## src/rtl/ooo_pkg.sv

```systemverilog
// ooo_pkg: shared ROB geometry, entry layout and controller state encoding.
package ooo_pkg;
  localparam int ROB_DEPTH = 16;
  localparam int ROB_IDX_W = 4;
  typedef struct packed {
    logic       valid;
    logic       done;
    logic       mispredict;
    logic       wb_en;
    logic [5:0] A_rd;
    logic [6:0] P_rd_new;
    logic [6:0] P_rd_old;
  } rob_entry_t;
  typedef enum logic [0:0] {RUN = 1'b0, FLUSH = 1'b1} rob_state_e;
endpackage

```

## src/rtl/rob_ctrl.sv

```systemverilog
// rob_ctrl: 16-entry reorder buffer with in-order commit and one-cycle mispredict flush.
// Optional perf counters are built only when ROB_PERF_CNT_EN is defined.
module rob_ctrl
  import ooo_pkg::*;
(
  input  logic                 clk,
  input  logic                 rst,
  input  logic                 alloc_valid,
  output logic                 alloc_ready,
  input  logic [5:0]           alloc_A_rd,
  input  logic [6:0]           alloc_P_rd_new,
  input  logic [6:0]           alloc_P_rd_old,
  input  logic                 alloc_wb_en,
  output logic [ROB_IDX_W-1:0] alloc_idx,
  input  logic                 WB_valid,
  input  logic [ROB_IDX_W-1:0] WB_idx,
  input  logic                 WB_mispredict,
  output logic                 commit_valid,
  output logic                 commit_wb_en,
  output logic [5:0]           commit_A_rd,
  output logic [6:0]           commit_P_rd_new,
  output logic [6:0]           commit_P_rd_old,
  output logic                 recovery
`ifdef ROB_PERF_CNT_EN
  ,
  output logic [31:0]          perf_commit_cnt,
  output logic [15:0]          perf_flush_cnt
`endif
);
  rob_state_e           r_state;
  rob_entry_t           r_rob [ROB_DEPTH];
  logic [ROB_IDX_W-1:0] r_head;
  logic [ROB_IDX_W-1:0] r_tail;
  logic [ROB_IDX_W:0]   r_count;
  logic                 w_alloc;
  rob_entry_t           w_head_ent;

  always_comb begin
    w_head_ent      = r_rob[r_head];
    alloc_ready     = (r_state == RUN) && (r_count < 5'(ROB_DEPTH));
    alloc_idx       = r_tail;
    w_alloc         = alloc_valid && alloc_ready;
    commit_valid    = (r_state == RUN) && w_head_ent.valid && w_head_ent.done;
    commit_wb_en    = commit_valid && w_head_ent.wb_en;
    commit_A_rd     = w_head_ent.A_rd;
    commit_P_rd_new = w_head_ent.P_rd_new;
    commit_P_rd_old = w_head_ent.P_rd_old;
    recovery        = (r_state == FLUSH);
  end

  always_ff @(posedge clk or negedge rst) begin
    if (!rst) begin
      r_state <= RUN;
      r_head  <= '0;
      r_tail  <= '0;
      r_count <= '0;
      r_rob   <= '{default: '0};
    end else if (r_state == FLUSH) begin
      for (int i = 0; i < ROB_DEPTH; i++) r_rob[i].valid <= 1'b0;
      r_tail  <= r_head;
      r_count <= '0;
      r_state <= RUN;
    end else begin
      if (WB_valid && r_rob[WB_idx].valid) begin
        r_rob[WB_idx].done       <= 1'b1;
        r_rob[WB_idx].mispredict <= WB_mispredict;
      end
      // FLUSH decision uses the registered flag, not a same-cycle WB to the head
      if (commit_valid) begin
        r_rob[r_head].valid <= 1'b0;
        r_head              <= r_head + 1'b1;
        if (w_head_ent.mispredict) r_state <= FLUSH;
      end
      if (w_alloc) begin
        r_rob[r_tail] <= '{valid: 1'b1, done: 1'b0, mispredict: 1'b0, wb_en: alloc_wb_en,
                           A_rd: alloc_A_rd, P_rd_new: alloc_P_rd_new, P_rd_old: alloc_P_rd_old};
        r_tail        <= r_tail + 1'b1;
      end
      r_count <= r_count + 5'(w_alloc) - 5'(commit_valid);
    end
  end

`ifdef ROB_PERF_CNT_EN
  logic [31:0] r_perf_commit;
  logic [15:0] r_perf_flush;
  always_ff @(posedge clk or negedge rst) begin
    if (!rst) begin
      r_perf_commit <= '0;
      r_perf_flush  <= '0;
    end else begin
      r_perf_commit <= r_perf_commit + 32'(commit_valid);
      r_perf_flush  <= r_perf_flush + 16'(recovery);
    end
  end
  assign perf_commit_cnt = r_perf_commit;
  assign perf_flush_cnt  = r_perf_flush;
`endif
endmodule
```

## config.mk

```make
export PLATFORM = ihp-sg13g2
export DESIGN_NAME = rob_ctrl
export DESIGN_NICKNAME = d
export VERILOG_FILES = /design/src/rtl/ooo_pkg.sv /design/src/rtl/rob_ctrl.sv
export SDC_FILE = /design/constraint.sdc
export NUM_CORES = 1
export LEC_CHECK = 0
export ABC_AREA = 1
export BUFFER_PORTS_ARGS = -buffer_cell sg13g2_buf_2
export CAP_MARGIN = 15
export CORE_AREA = 20 20 306 281
export DETAILED_ROUTE_END_ITERATION = 7
export DIE_AREA = 0 0 326 301
export GPL_ROUTABILITY_DRIVEN = 0
export GPL_TIMING_DRIVEN = 0
export SYNTH_ARGS = -nofsm -noshare
export SYNTH_HDL_FRONTEND = slang
export SYNTH_SLANG_ARGS = --single-unit
```

## constraint.sdc

```tcl
create_clock -name clk -period 1.8 [get_ports clk]
set_input_delay 0.09 -clock clk [delete_from_list [all_inputs] [get_ports clk]]
set_output_delay 0.09 -clock clk [all_outputs]
set_load 0.05 [all_outputs]
```

# After elaboration in Yosys (flattened, before gate mapping)
# Index checks and enable logic that the tools add are counted.
[classes] addsub=4 order_cmp=7 mux=45 bitwise_logic=4 reduce_logical=11
[ops] operator="two-way mux 384 bit" n=5
[ops] operator="bitwise mux 384 bit" n=4
[ops] operator="demux 24 bit (select 4 bit)" n=4
[ops] operator="binary-select mux 24 bit (select 4 bit)" n=2
[ops] operator="two-way mux 24 bit" n=6
[ops] operator="two-way mux 23 bit" n=1
[ops] operator="two-way mux 22 bit" n=1
[ops] operator="two-way mux 1 bit" n=19
[ops] operator="greater-or-equal comparator 5 bit (second input constant)" n=3
[ops] operator="less-than comparator 5 x 1 -> 1 bit (second input constant)" n=3
[ops] operator="NOT 4 -> 5 bit" n=3
[ops] operator="logical AND 1 bit" n=9
[ops] operator="adder 4 x 1 -> 4 bit (second input constant)" n=2
[ops] operator="two-way mux 4 bit" n=2
[ops] operator="adder 5 x 1 -> 5 bit" n=1
[ops] operator="less-than comparator 5 bit (second input constant)" n=1
[ops] operator="two-way mux 5 bit" n=1
[ops] operator="subtractor 5 x 1 -> 5 bit" n=1
[ops] operator="AND reduction 2 bit" n=1
[ops] operator="nonzero test 2 bit" n=1
[ops] operator="NOT 1 bit" n=1
[totals] register_bits=398 word_cells=187

# Longest topological paths before layout
# Gate-level depths: netlist of run 1.
[logic_depth] depth_word=15 ltp_mapped=21 depth_no_buf=18

# Worst setup path before layout of run 1
# Ideal clock, no wire load.
[synth_path] path_kind="flip-flop to output port" startpoint="register r_head[0]" endpoint="output port commit_A_rd[3]" arrival_ns=1.221 setup_slack_ns=0.489 path_stages_with_launch=9 path_buffers=4 cell_sequence="dfrbpq_1 buf_8 nor2_2 buf_8 buf_1 buf_1 a22oi_1 a21oi_1 or4_1"
[synth_between] elab_chain_len=4
[synth_lines] element="from (decl)" line="rob_ctrl.sv:32" text="logic [ROB_IDX_W-1:0] r_head;"
[synth_lines] element="from (signal assigned)" line="rob_ctrl.sv:71" text="r_head <= r_head + 1'b1;"
[synth_lines] element="NOT 4 -> 5 bit (not written as such)" line="rob_ctrl.sv:39" text="w_head_ent = r_rob[r_head];"
[synth_lines] element="binary-select mux 24 bit (select 4 bit)" line="rob_ctrl.sv:39"
[synth_lines] element="two-way mux 24 bit (not written as such) (2 in a row)" line="rob_ctrl.sv:39"
[synth_lines] element="to (decl)" line="rob_ctrl.sv:20" text="output logic [5:0] commit_A_rd,"
# Every way passes these cells. The select of a mux whose other input is x is not followed.

# Worst setup path after layout of run 1
[layout_path] startpoint="register r_head[0]" endpoint="output port commit_A_rd[5]"
# The elaborated chain is that of the path after synthesis.

==> qor.yml, run 1 <==
synth-compound-area-share: 0.198
hpwlAfterDp_um: 75300
chipWidth_um: 326
violations: "negative setup slack"
grt_pass1_wl_um: 143000
syn2layout_area_growth_pct: 24.3
track_usage: 0.131
clk_latency_ns: 0.28
drc: 0
regArea_um2: 19500
status: "complete, but fails checks"
taps: 0
nets: 2339
rsz0062_at_grt: "yes"
ys_types: 31
synthMuxAreaShare: 0
numCtsBuffers: 59
synth_cells: 1928
path_class: "register to primary output"
vias: 17591
p_per_area_nw_per_um2: 926
ctsHtreeMaxLevel: 3
synth.cell_area_um2: 32800
final_cell_mix: "nand2_1 (424), dfrbpq_1 (396), o21ai_1 (369)"
grt_max_degree: 9
grt_antenna_before_repair: 0
fp.dieH_um: 301
fin_crit_ns: 1.82
ys.flop_type: "dfrbpq_1"
final_common_cell: "nand2_1"
vias_per_cell: 7.60
drv_slew: 0
placedCellCount: 2208
synth_seq_cells: 398
synth-simple-area-share: 0.148
hold_class: "input port to register"
arrival_ns: 1.73
cts.sinks: 398
fmax_mhz: 550
critical_path.max_stage_delay_ns: 0.26
drive_above_1_share: 0.195
synthXorXnorAreaFrac: 0.00221
finalHoldViolCount: 0
startpoint_type: "register"
rows: 68
core_area_um2: 73400
ys_warn_count: 1
synth_fp_nets: 1958
wl_metal2_um: 45800
firstDrtPassIters: 5
skew_ns: 0.00936
yosysSeqAreaShare: 0.594
wire_per_inst_um: 44.3
cts_tree: "done"
clockBufferDepth: 3
total_power_w: 0.0378
drv_fanout: 0
clockRootBuffer: "buf_16"
slew-limit-headroom: 0.869
end_kind: "primary output"
period_share: 1.01
required_ns: 1.71
grt_pass1_vias: 16749
fin_ws_ns: -0.0174
dieArea_um2: 98100
syn_avg_cell_area_um2: 17.0
synth_top_area_frac: 0.594
wl_metal3_um: 47200
start_util: 0.447
leakage_nw: 2370
fin_area_um2: 40800
totalWireLength_um: 103000
max_cap_violations: 0
worstPathCellList: "buf_1 > nor2_2 > buf_16 > buf_16 > buf_16 > buf_16 > buf_16 > a22oi_1 > a21oi_2 > or4_1 > buf_8"
synth_comb_area_leader: "compound AO/OA/AOI/OAI gates"
portBuffers: 56
slowest_stage: "or4_1"
metal4WireLength_um: 8820
multi_input_area_um2: 11700
setup_violations: 2
instances_no_fill: 2314
hold_ws_ns: 0.0993
place_area_um2: 34900
crit_path_frequent_cell: "buf_16"
grt_overflow: 0
ir_drop_uv: 23100
cts.clk_slew.worst_paths_ns: 0.03
worst_slew_pin_slew_ns: 0.328
crit_fanout: 8
pin_count: 58
final.fill_count: 3840
synth_top_cells_by_area: "dfrbpq_1 (59%), o21ai_1 (10%), nand2_1 (9.6%), a22oi_1 (6.3%), a21oi_1 (3.2%)"
antenna_left: 0
synth_top_area_cell: "dfrbpq_1"
antenna_cells: 0
drt_iter0_markers: 1748
rrSetupSlack_ns: -0.01
==> cells in the mapped netlist (5+ instances only) <==
cell type / number
nor2_1: 43
or4_1: 20
dfrbpq_1: 398
inv_1: 65
nand2_1: 434
buf_2: 77
o21ai_1: 369
nand2_2: 19
buf_8: 5
a22oi_1: 190
nor2b_1: 17
nor2_2: 15
a21oi_1: 115
nand3_1: 45
buf_1: 81
inv_2: 6
==> critical path, delay by kind of cell, from the launching register on <==
family | cells | cell delay (ns)
buf+inv | 7 | 0.64
simple gates | 2 | 0.32
compound gates | 2 | 0.25
flops | 1 | 0.23
==> layer usage <==
layer | global-route usage | up-vias | part of all wire
Metal3 | 0.218 | 1103 | 0.46
Metal2 | 0.303 | 8669 | 0.45
Metal5 | 0.00121 | - | 0.0067
Metal1 | - | 7770 | -
Metal4 | 0.0112 | 49 | 0.086
==> through the flow <==
step	setup TNS, ns	util	setup WS, ns
after detailed placement	-70.15	0.476	-0.581
after global routing	-1.51	0.555	-0.107
after CTS	-0.0457	0.543	-0.0241
final	-0.0230	0.555	-0.0174
after floorplan	0	-	0.0101
after global placement	-1287.47	0.454	-3.41
==> area by class of cell <==
class                      instances  area share
buffer                           164      0.0511
clock inverter                     1    0.000178
clock buffer                      65      0.0723
multi-input combinational       1291       0.286
timing repair buffer             323       0.102
sequential                       398       0.478
inverter                          72      0.0105
==> kinds of logic (layout without fill, tap and decap cells) <==
logic type | Yosys count | after routing
DFF | 398 | 398
and+or+nand+nor | 608 | 608
AOI/OAI and AO/OA | 678 | 678
buffers and inverters | 239 | 625
xor gates and xnor gates | 5 | 5
==> where the power goes <==
group          internal [W]  switching [W]
Clock               0.00525        0.00274
Sequential           0.0169        0.00132
Combinational       0.00504        0.00655
Total                0.0271         0.0106
==> repair_timing <==
item	4_1_cts	5_1_grt
hold endpoints to repair	1	0
endpoints found under the setup margin	340	321
pin swaps	39	49
resized for setup	301	113
setup buffers	18	29
hold buffers	1	0
==> sequential cells by signal, summed over array words and instances (netlist names) <==
register,count
alloc_idx,4
r_count,5
r_head,4
r_rob,384
recovery,1
==> path summary, 6_finish.rpt <==
path                       depth (start not counted)                endpoint                   start
max                                               11          commit_A_rd[5]   r_head[0]$_DFFE_PN0P_
min                                                3  r_rob[213]$_DFFE_PN0N_           WB_mispredict
max reg2reg                                       20    r_count[4]$_DFF_PN0_   r_head[1]$_DFFE_PN0P_
min reg2reg                                        2  r_rob[100]$_DFFE_PN0P_  r_rob[100]$_DFFE_PN0P_
max in group asynchronous                          8  r_rob[373]$_DFFE_PN0P_                     rst
min in group asynchronous                          3  r_rob[275]$_DFFE_PN0P_                     rst
No activity file was read; power rests on OpenSTA's default activity.
==> inputs of run 2 (changes only) <==
CORE_AREA = 25 25 311 286   (was 20 20 306 281)
DIE_AREA = 0 0 336 311   (was 0 0 326 301)
==> run 2 against run 1 <==
Critical path type is now register to register. Clock power about the same. Sequential share of layout area fell by 0.10 points. The flow still finishes with violations (negative setup slack). Count of clock-buffer cells in the layout did not move.
==> qor.yml, run 2 (same netlist as run 1, synthesis figures left out) <==
status: "complete, but fails checks"
violations: "negative setup slack"
instances_no_fill: 2314  # unchanged
leakage_nw: 2360  # -0.33%
drive_above_1_share: 0.210  # +0.0147
wire_per_inst_um: 44.0  # -0.65%
hold_depth: 3  # unchanged
grt_max_degree: 9  # unchanged
numCtsBuffers: 59  # unchanged
track_usage: 0.123  # -0.00760
final_cell_mix: "nand2_1 (424), dfrbpq_1 (397), o21ai_1 (369)"
regArea_um2: 19500  # about the same
final.fill_count: 3806  # -0.89%
worst_slew_pin_slew_ns: 0.331  # +0.00307 ns
drc: 0  # unchanged
end_kind: "register"
grt_antenna_before_repair: 0  # unchanged
fmax_mhz: 518  # -5.8%
required_ns: 1.97  # +0.26 ns
max_cap_violations: 0  # unchanged
largest_reg_flops: 384  # unchanged
cts.sinks: 398  # unchanged
grt_overflow: 0  # unchanged
totalWireLength_um: 102000  # -0.65%
hold_path_end: "r_rob[213]$_DFFE_PN0N_"
rsz0062_at_grt: "yes"
p_per_area_nw_per_um2: 928  # +0.17%
drv_fanout: 0  # unchanged
taps: 0  # unchanged
drv_slew: 0  # unchanged
syn2layout_area_growth_pct: 24.5
rrSetupSlack_ns: -0.13  # -0.12 ns
fin_crit_ns: 1.93  # +0.113 ns
cts_tree: "done"
firstDrtPassIters: 5  # unchanged
nets: 2339  # unchanged
ir_drop_uv: 30800  # +33%
fin_area_um2: 40900  # +0.20%
period_share: 1.07  # +0.0626
vias: 17514  # -0.44%
multi_input_area_um2: 11700  # +0.39%
skew_ns: 0.00909  # -0.000269 ns
fp.dieH_um: 311  # +3.3%
rows: 68  # unchanged
drt_iter0_markers: 1835  # +5.0%
hold_class: "input port to register"
fin_ws_ns: -0.130  # -0.113 ns
slew-limit-headroom: 0.868  # -0.00123
total_power_w: 0.0379  # +0.38%
antenna_cells: 0  # unchanged
dieArea_um2: 104000  # +6.5%
worstHoldStart: "WB_mispredict"
place_area_um2: 34900  # about the same
setup_violations: 24  # +22
grt_pass1_wl_um: 143000  # about the same
reg2reg_to: "r_count[4]$_DFF_PN0_"
clockRootBuffer: "buf_16"
chipWidth_um: 336  # +3.1%
reg2reg_depth: 21  # +5.0%
placedCellCount: 2207  # -0.045%
portBuffers: 56  # unchanged
clockBufferDepth: 3  # unchanged
vias_per_cell: 7.57  # -0.44%
clk_latency_ns: 0.29  # about the same
ctsHtreeMaxLevel: 3  # unchanged
path_class: "register to register"
hpwlAfterDp_um: 76400  # +1.5%
antenna_left: 0  # unchanged
finalHoldViolCount: 0  # unchanged
arrival_ns: 2.10  # +0.37 ns
largest_registers: "r_rob (384), r_count (5)"
final_common_cell: "nand2_1"
grt_pass1_vias: 16775  # +0.16%
crit_fanout: 5  # -3
startpoint_type: "register"
cts.clk_slew.worst_paths_ns: 0.03  # about the same
pin_count: 58  # unchanged
start_util: 0.448  # +0.000752
core_area_um2: 73300  # -0.17%
startpoint: "r_head[0]$_DFFE_PN0P_"
largest_register: "r_rob"
hold_ws_ns: 0.0916  # -0.00771 ns
r2r-start: "r_head[0]$_DFFE_PN0P_"
setup_tns_ns: -1.34  # -1.32 ns
[run 2: worst max-delay path by stage]
stage | to | depth (start not counted)
after global placement | r_rob[173]$_DFFE_PN0P_ | 1
after CTS | commit_A_rd[5] | 11
final | r_count[4]$_DFF_PN0_ | 21
after global routing | r_count[4]$_DFF_PN0_ | 21
after floorplan | r_rob[48]$_DFFE_PN0P_ | 10
after detailed placement | commit_P_rd_new[5] | 12
[run 2: through the flow]
step                utilization  setup slack, ns
floorplan                     -           0.0101
global placement          0.455            -3.42
detailed placement        0.477           -0.600
CTS                       0.548          -0.0753
global route              0.557           -0.219
finish                    0.557           -0.130
[run 2: layout make-up]
class,instances,share of cell area
plain buffers,165,0.0488
clock buffers,65,0.0722
clock inverters,1,0.000178
inverters,72,0.0105
multi-input cells,1291,0.286
flip-flops and latches,398,0.477
repair buffers,322,0.105
[run 2: power breakdown]
group	switching [W]	internal, W
Sequential	0.00130	0.0168
Combinational	0.00668	0.00508
Clock	0.00273	0.00525
[run 2: layer usage]
| metal | part of all wire | routed length (um) | global-route usage |
|---|---|---|---|
| Metal3 | 0.46 | 46800 | 0.206 |
| Metal4 | 0.088 | 8980 | 0.00907 |
| Metal5 | 0.0095 | 968 | 0.00302 |
| Metal2 | 0.44 | 45200 | 0.283 |
[run 2: timing repair]
item,in CTS,in global routing
setup endpoints to repair,290,298
setup buffers,32,13
endpoints found under the hold margin,1,0
hold buffers,1,0
gates cloned,0,0
gates resized for setup,352,107
pin swaps,60,39
[run 2: critical path, stage by stage (launching register included)]
cell and delay [ns]:
dfrbpq_2 0.22, inv_4 0.04, nor2_2 0.11, buf_1 0.20, nand2_1 0.12, nand2_1 0.06
nor2_1 0.05, nor2_1 0.08, nor2_2 0.06, nand2_2 0.05, nand3_1 0.12, buf_8 0.12
nand2_2 0.04, nand2_2 0.06, nand2_2 0.03, nand4_1 0.11, buf_2 0.12, nand2_2 0.04
nand2_2 0.05, nand2_2 0.04, nand2_2 0.04, nor2b_2 0.04
==> inputs of run 3 (changes only) <==
REMOVE_ABC_BUFFERS = 1   (was default)
==> run 3 against run 2 <==
The run still ends with negative setup slack unresolved. Design area fell by 3.0%. Sequential power barely moved. Critical path depth did not move. Largest cell class unchanged.
==> qor.yml, run 3 (same netlist as run 1, synthesis figures left out) <==
slew-limit-headroom: 0.832  # -0.0365
taps: 0  # unchanged
wire_per_inst_um: 37.7  # -14%
final.fill_count: 3840  # +0.89%
drv_slew: 0  # unchanged
grt_antenna_before_repair: 0  # unchanged
ctsHtreeMaxLevel: 3  # unchanged
fin_crit_ns: 1.88  # -0.0549 ns
clockBufferDepth: 3  # unchanged
antenna_cells: 0  # unchanged
grt_max_degree: 9  # unchanged
post-place-ws_ns: -1.24  # -0.642 ns
fin_area_um2: 39600  # -3.0%
chipWidth_um: 336  # unchanged
drc: 0  # unchanged
antenna_left: 0  # unchanged
hpwlAfterDp_um: 60800  # -20%
clk_latency_ns: 0.28  # about the same
fmax_mhz: 533  # +2.9%
total_power_w: 0.0358  # -5.5%
leakage_nw: 2410  # +2.3%
largest_registers: "r_rob (384), r_count (5)"
period_share: 1.04  # -0.0305
totalWireLength_um: 85900  # -16%
grt_pass1_vias: 16201  # -3.4%
fp.dieH_um: 311  # unchanged
syn2layout_area_growth_pct: 20.8
grt_pass1_wl_um: 124000  # -13%
required_ns: 1.96  # about the same
arrival_ns: 2.04  # -0.06 ns
numCtsBuffers: 59  # unchanged
drv_fanout: 0  # unchanged
path_class: "register to register"
place_area_um2: 34300  # -1.8%
setup_violations: 9  # -63%
p_per_area_nw_per_um2: 904  # -2.6%
hold_class: "input port to register"
finalHoldViolCount: 0  # unchanged
max_cap_violations: 0  # unchanged
cts_tree: "done"
final_cell_mix: "nand2_1 (403), dfrbpq_1 (394), o21ai_1 (369)"
rows: 68  # unchanged
final_common_cell: "nand2_1"
clockRootBuffer: "buf_16"
fin_ws_ns: -0.0751  # +0.0549 ns
cts.sinks: 398  # unchanged
cts.clk_slew.worst_paths_ns: 0.03  # about the same
start_util: 0.448  # unchanged
startpoint_type: "register"
skew_ns: 0.00745  # -0.00165 ns
end_kind: "register"
largest_reg_flops: 384  # unchanged
pin_count: 58  # unchanged
ir_drop_uv: 18900  # -39%
worst_slew_pin_slew_ns: 0.422  # +0.0915 ns
hold_ws_ns: 0.0317  # -0.0598 ns
track_usage: 0.103  # -0.0203
core_area_um2: 73300  # unchanged
vias: 16664  # -4.9%
fin_util: 0.541  # -0.0168
status: "complete, but fails checks"
grt_overflow: 0  # unchanged
portBuffers: 57  # +1.8%
vias_per_cell: 7.31  # -3.5%
drive_above_1_share: 0.182  # -0.0277
dieArea_um2: 104000  # unchanged
rsz0062_at_grt: "yes"
violations: "negative setup slack"
drt_iter0_markers: 1323  # -28%
nets: 2306  # -1.4%
largest_register: "r_rob"
firstDrtPassIters: 5  # unchanged
crit_fanout: 6  # +1
-- run 3: worst paths after layout --
check | end | startpoint | slack (ns) | cells after the start
hold / removal | r_rob[62]$_DFFE_PN0P_ | alloc_A_rd[0] | 0.03 | 3
hold reg to reg | r_rob[118]$_DFFE_PN0N_ | r_rob[118]$_DFFE_PN0N_ | 0.28 | 2
setup reg to reg | r_count[4]$_DFF_PN0_ | r_head[0]$_DFFE_PN0P_ | -0.08 | 21
min in group asynchronous | r_rob[373]$_DFFE_PN0P_ | rst | 0.45 | 3
setup / recovery | r_count[4]$_DFF_PN0_ | r_head[0]$_DFFE_PN0P_ | -0.08 | 21
max in group asynchronous | r_rob[146]$_DFFE_PN0P_ | rst | 0.30 | 7
-- run 3: power by group --
part / switching (W) / total, W / internal, W
Combinational: 0.00572 / 0.00976 / 0.00404
Sequential: 0.00128 / 0.0181 / 0.0169
Clock: 0.00268 / 0.00793 / 0.00525
Total: 0.00968 / 0.0358 / 0.0261
-- run 3: worst max-delay path, cell delays in order, from the launching register on --
cell and delay, ns:
dfrbpq_2 0.20, buf_8 0.09, inv_8 0.02, nor2_2 0.13, buf_8 0.12, buf_16 0.07
nand2_2 0.04, nand2_1 0.05, nor2_2 0.04, nor2_2 0.07, nor2_2 0.08, a21oi_2 0.08
nand3_1 0.14, buf_1 0.12, a21oi_2 0.08, nand4_1 0.09, buf_2 0.11, nand2_2 0.04
nand2_2 0.05, nand2_2 0.03, nand2_2 0.04, nor2b_2 0.05
-- run 3: stage by stage --
step / setup TNS, ns / instances
3_3_place_gp: -1723.34 / 1818
2_1_floorplan: -216.41 / 1761
5_1_grt: -1.95 / 2281
4_1_cts: -0.207 / 2261
6_report: -0.294 / 2281
3_5_place_dp: -131.22 / 2157
-- run 3: layout make-up --
| class | instances | area [um2] | area share |
|---|---|---|---|
| Clock buffer | 65 | 2950 | 0.0744 |
| Clock inverter | 1 | 7.26 | 0.000183 |
| Inverter | 72 | 441 | 0.0111 |
| Multi-Input combinational cell | 1291 | 11700 | 0.295 |
| Sequential cell | 398 | 19500 | 0.492 |
| Timing Repair Buffer | 454 | 5030 | 0.127 |
-- run 3: repair_timing --
action / 4_1_cts / 5_1_grt
setup endpoints to repair: 410 / 293
gates resized for setup: 221 / 170
endpoints found under the hold margin: 2 / 0
hold buffers: 2 / 0
setup buffers: 46 / 21
pin swaps: 29 / 56
-- run 3: per-layer routing --
layer / GRT usage / up-vias / wire, um
Metal1: - / 7700 / -
Metal3: 0.168 / 919 / 38300
Metal5: 0.000262 / - / 204
Metal4: 0.00746 / 15 / 6870
Metal2: 0.244 / 8030 / 40600
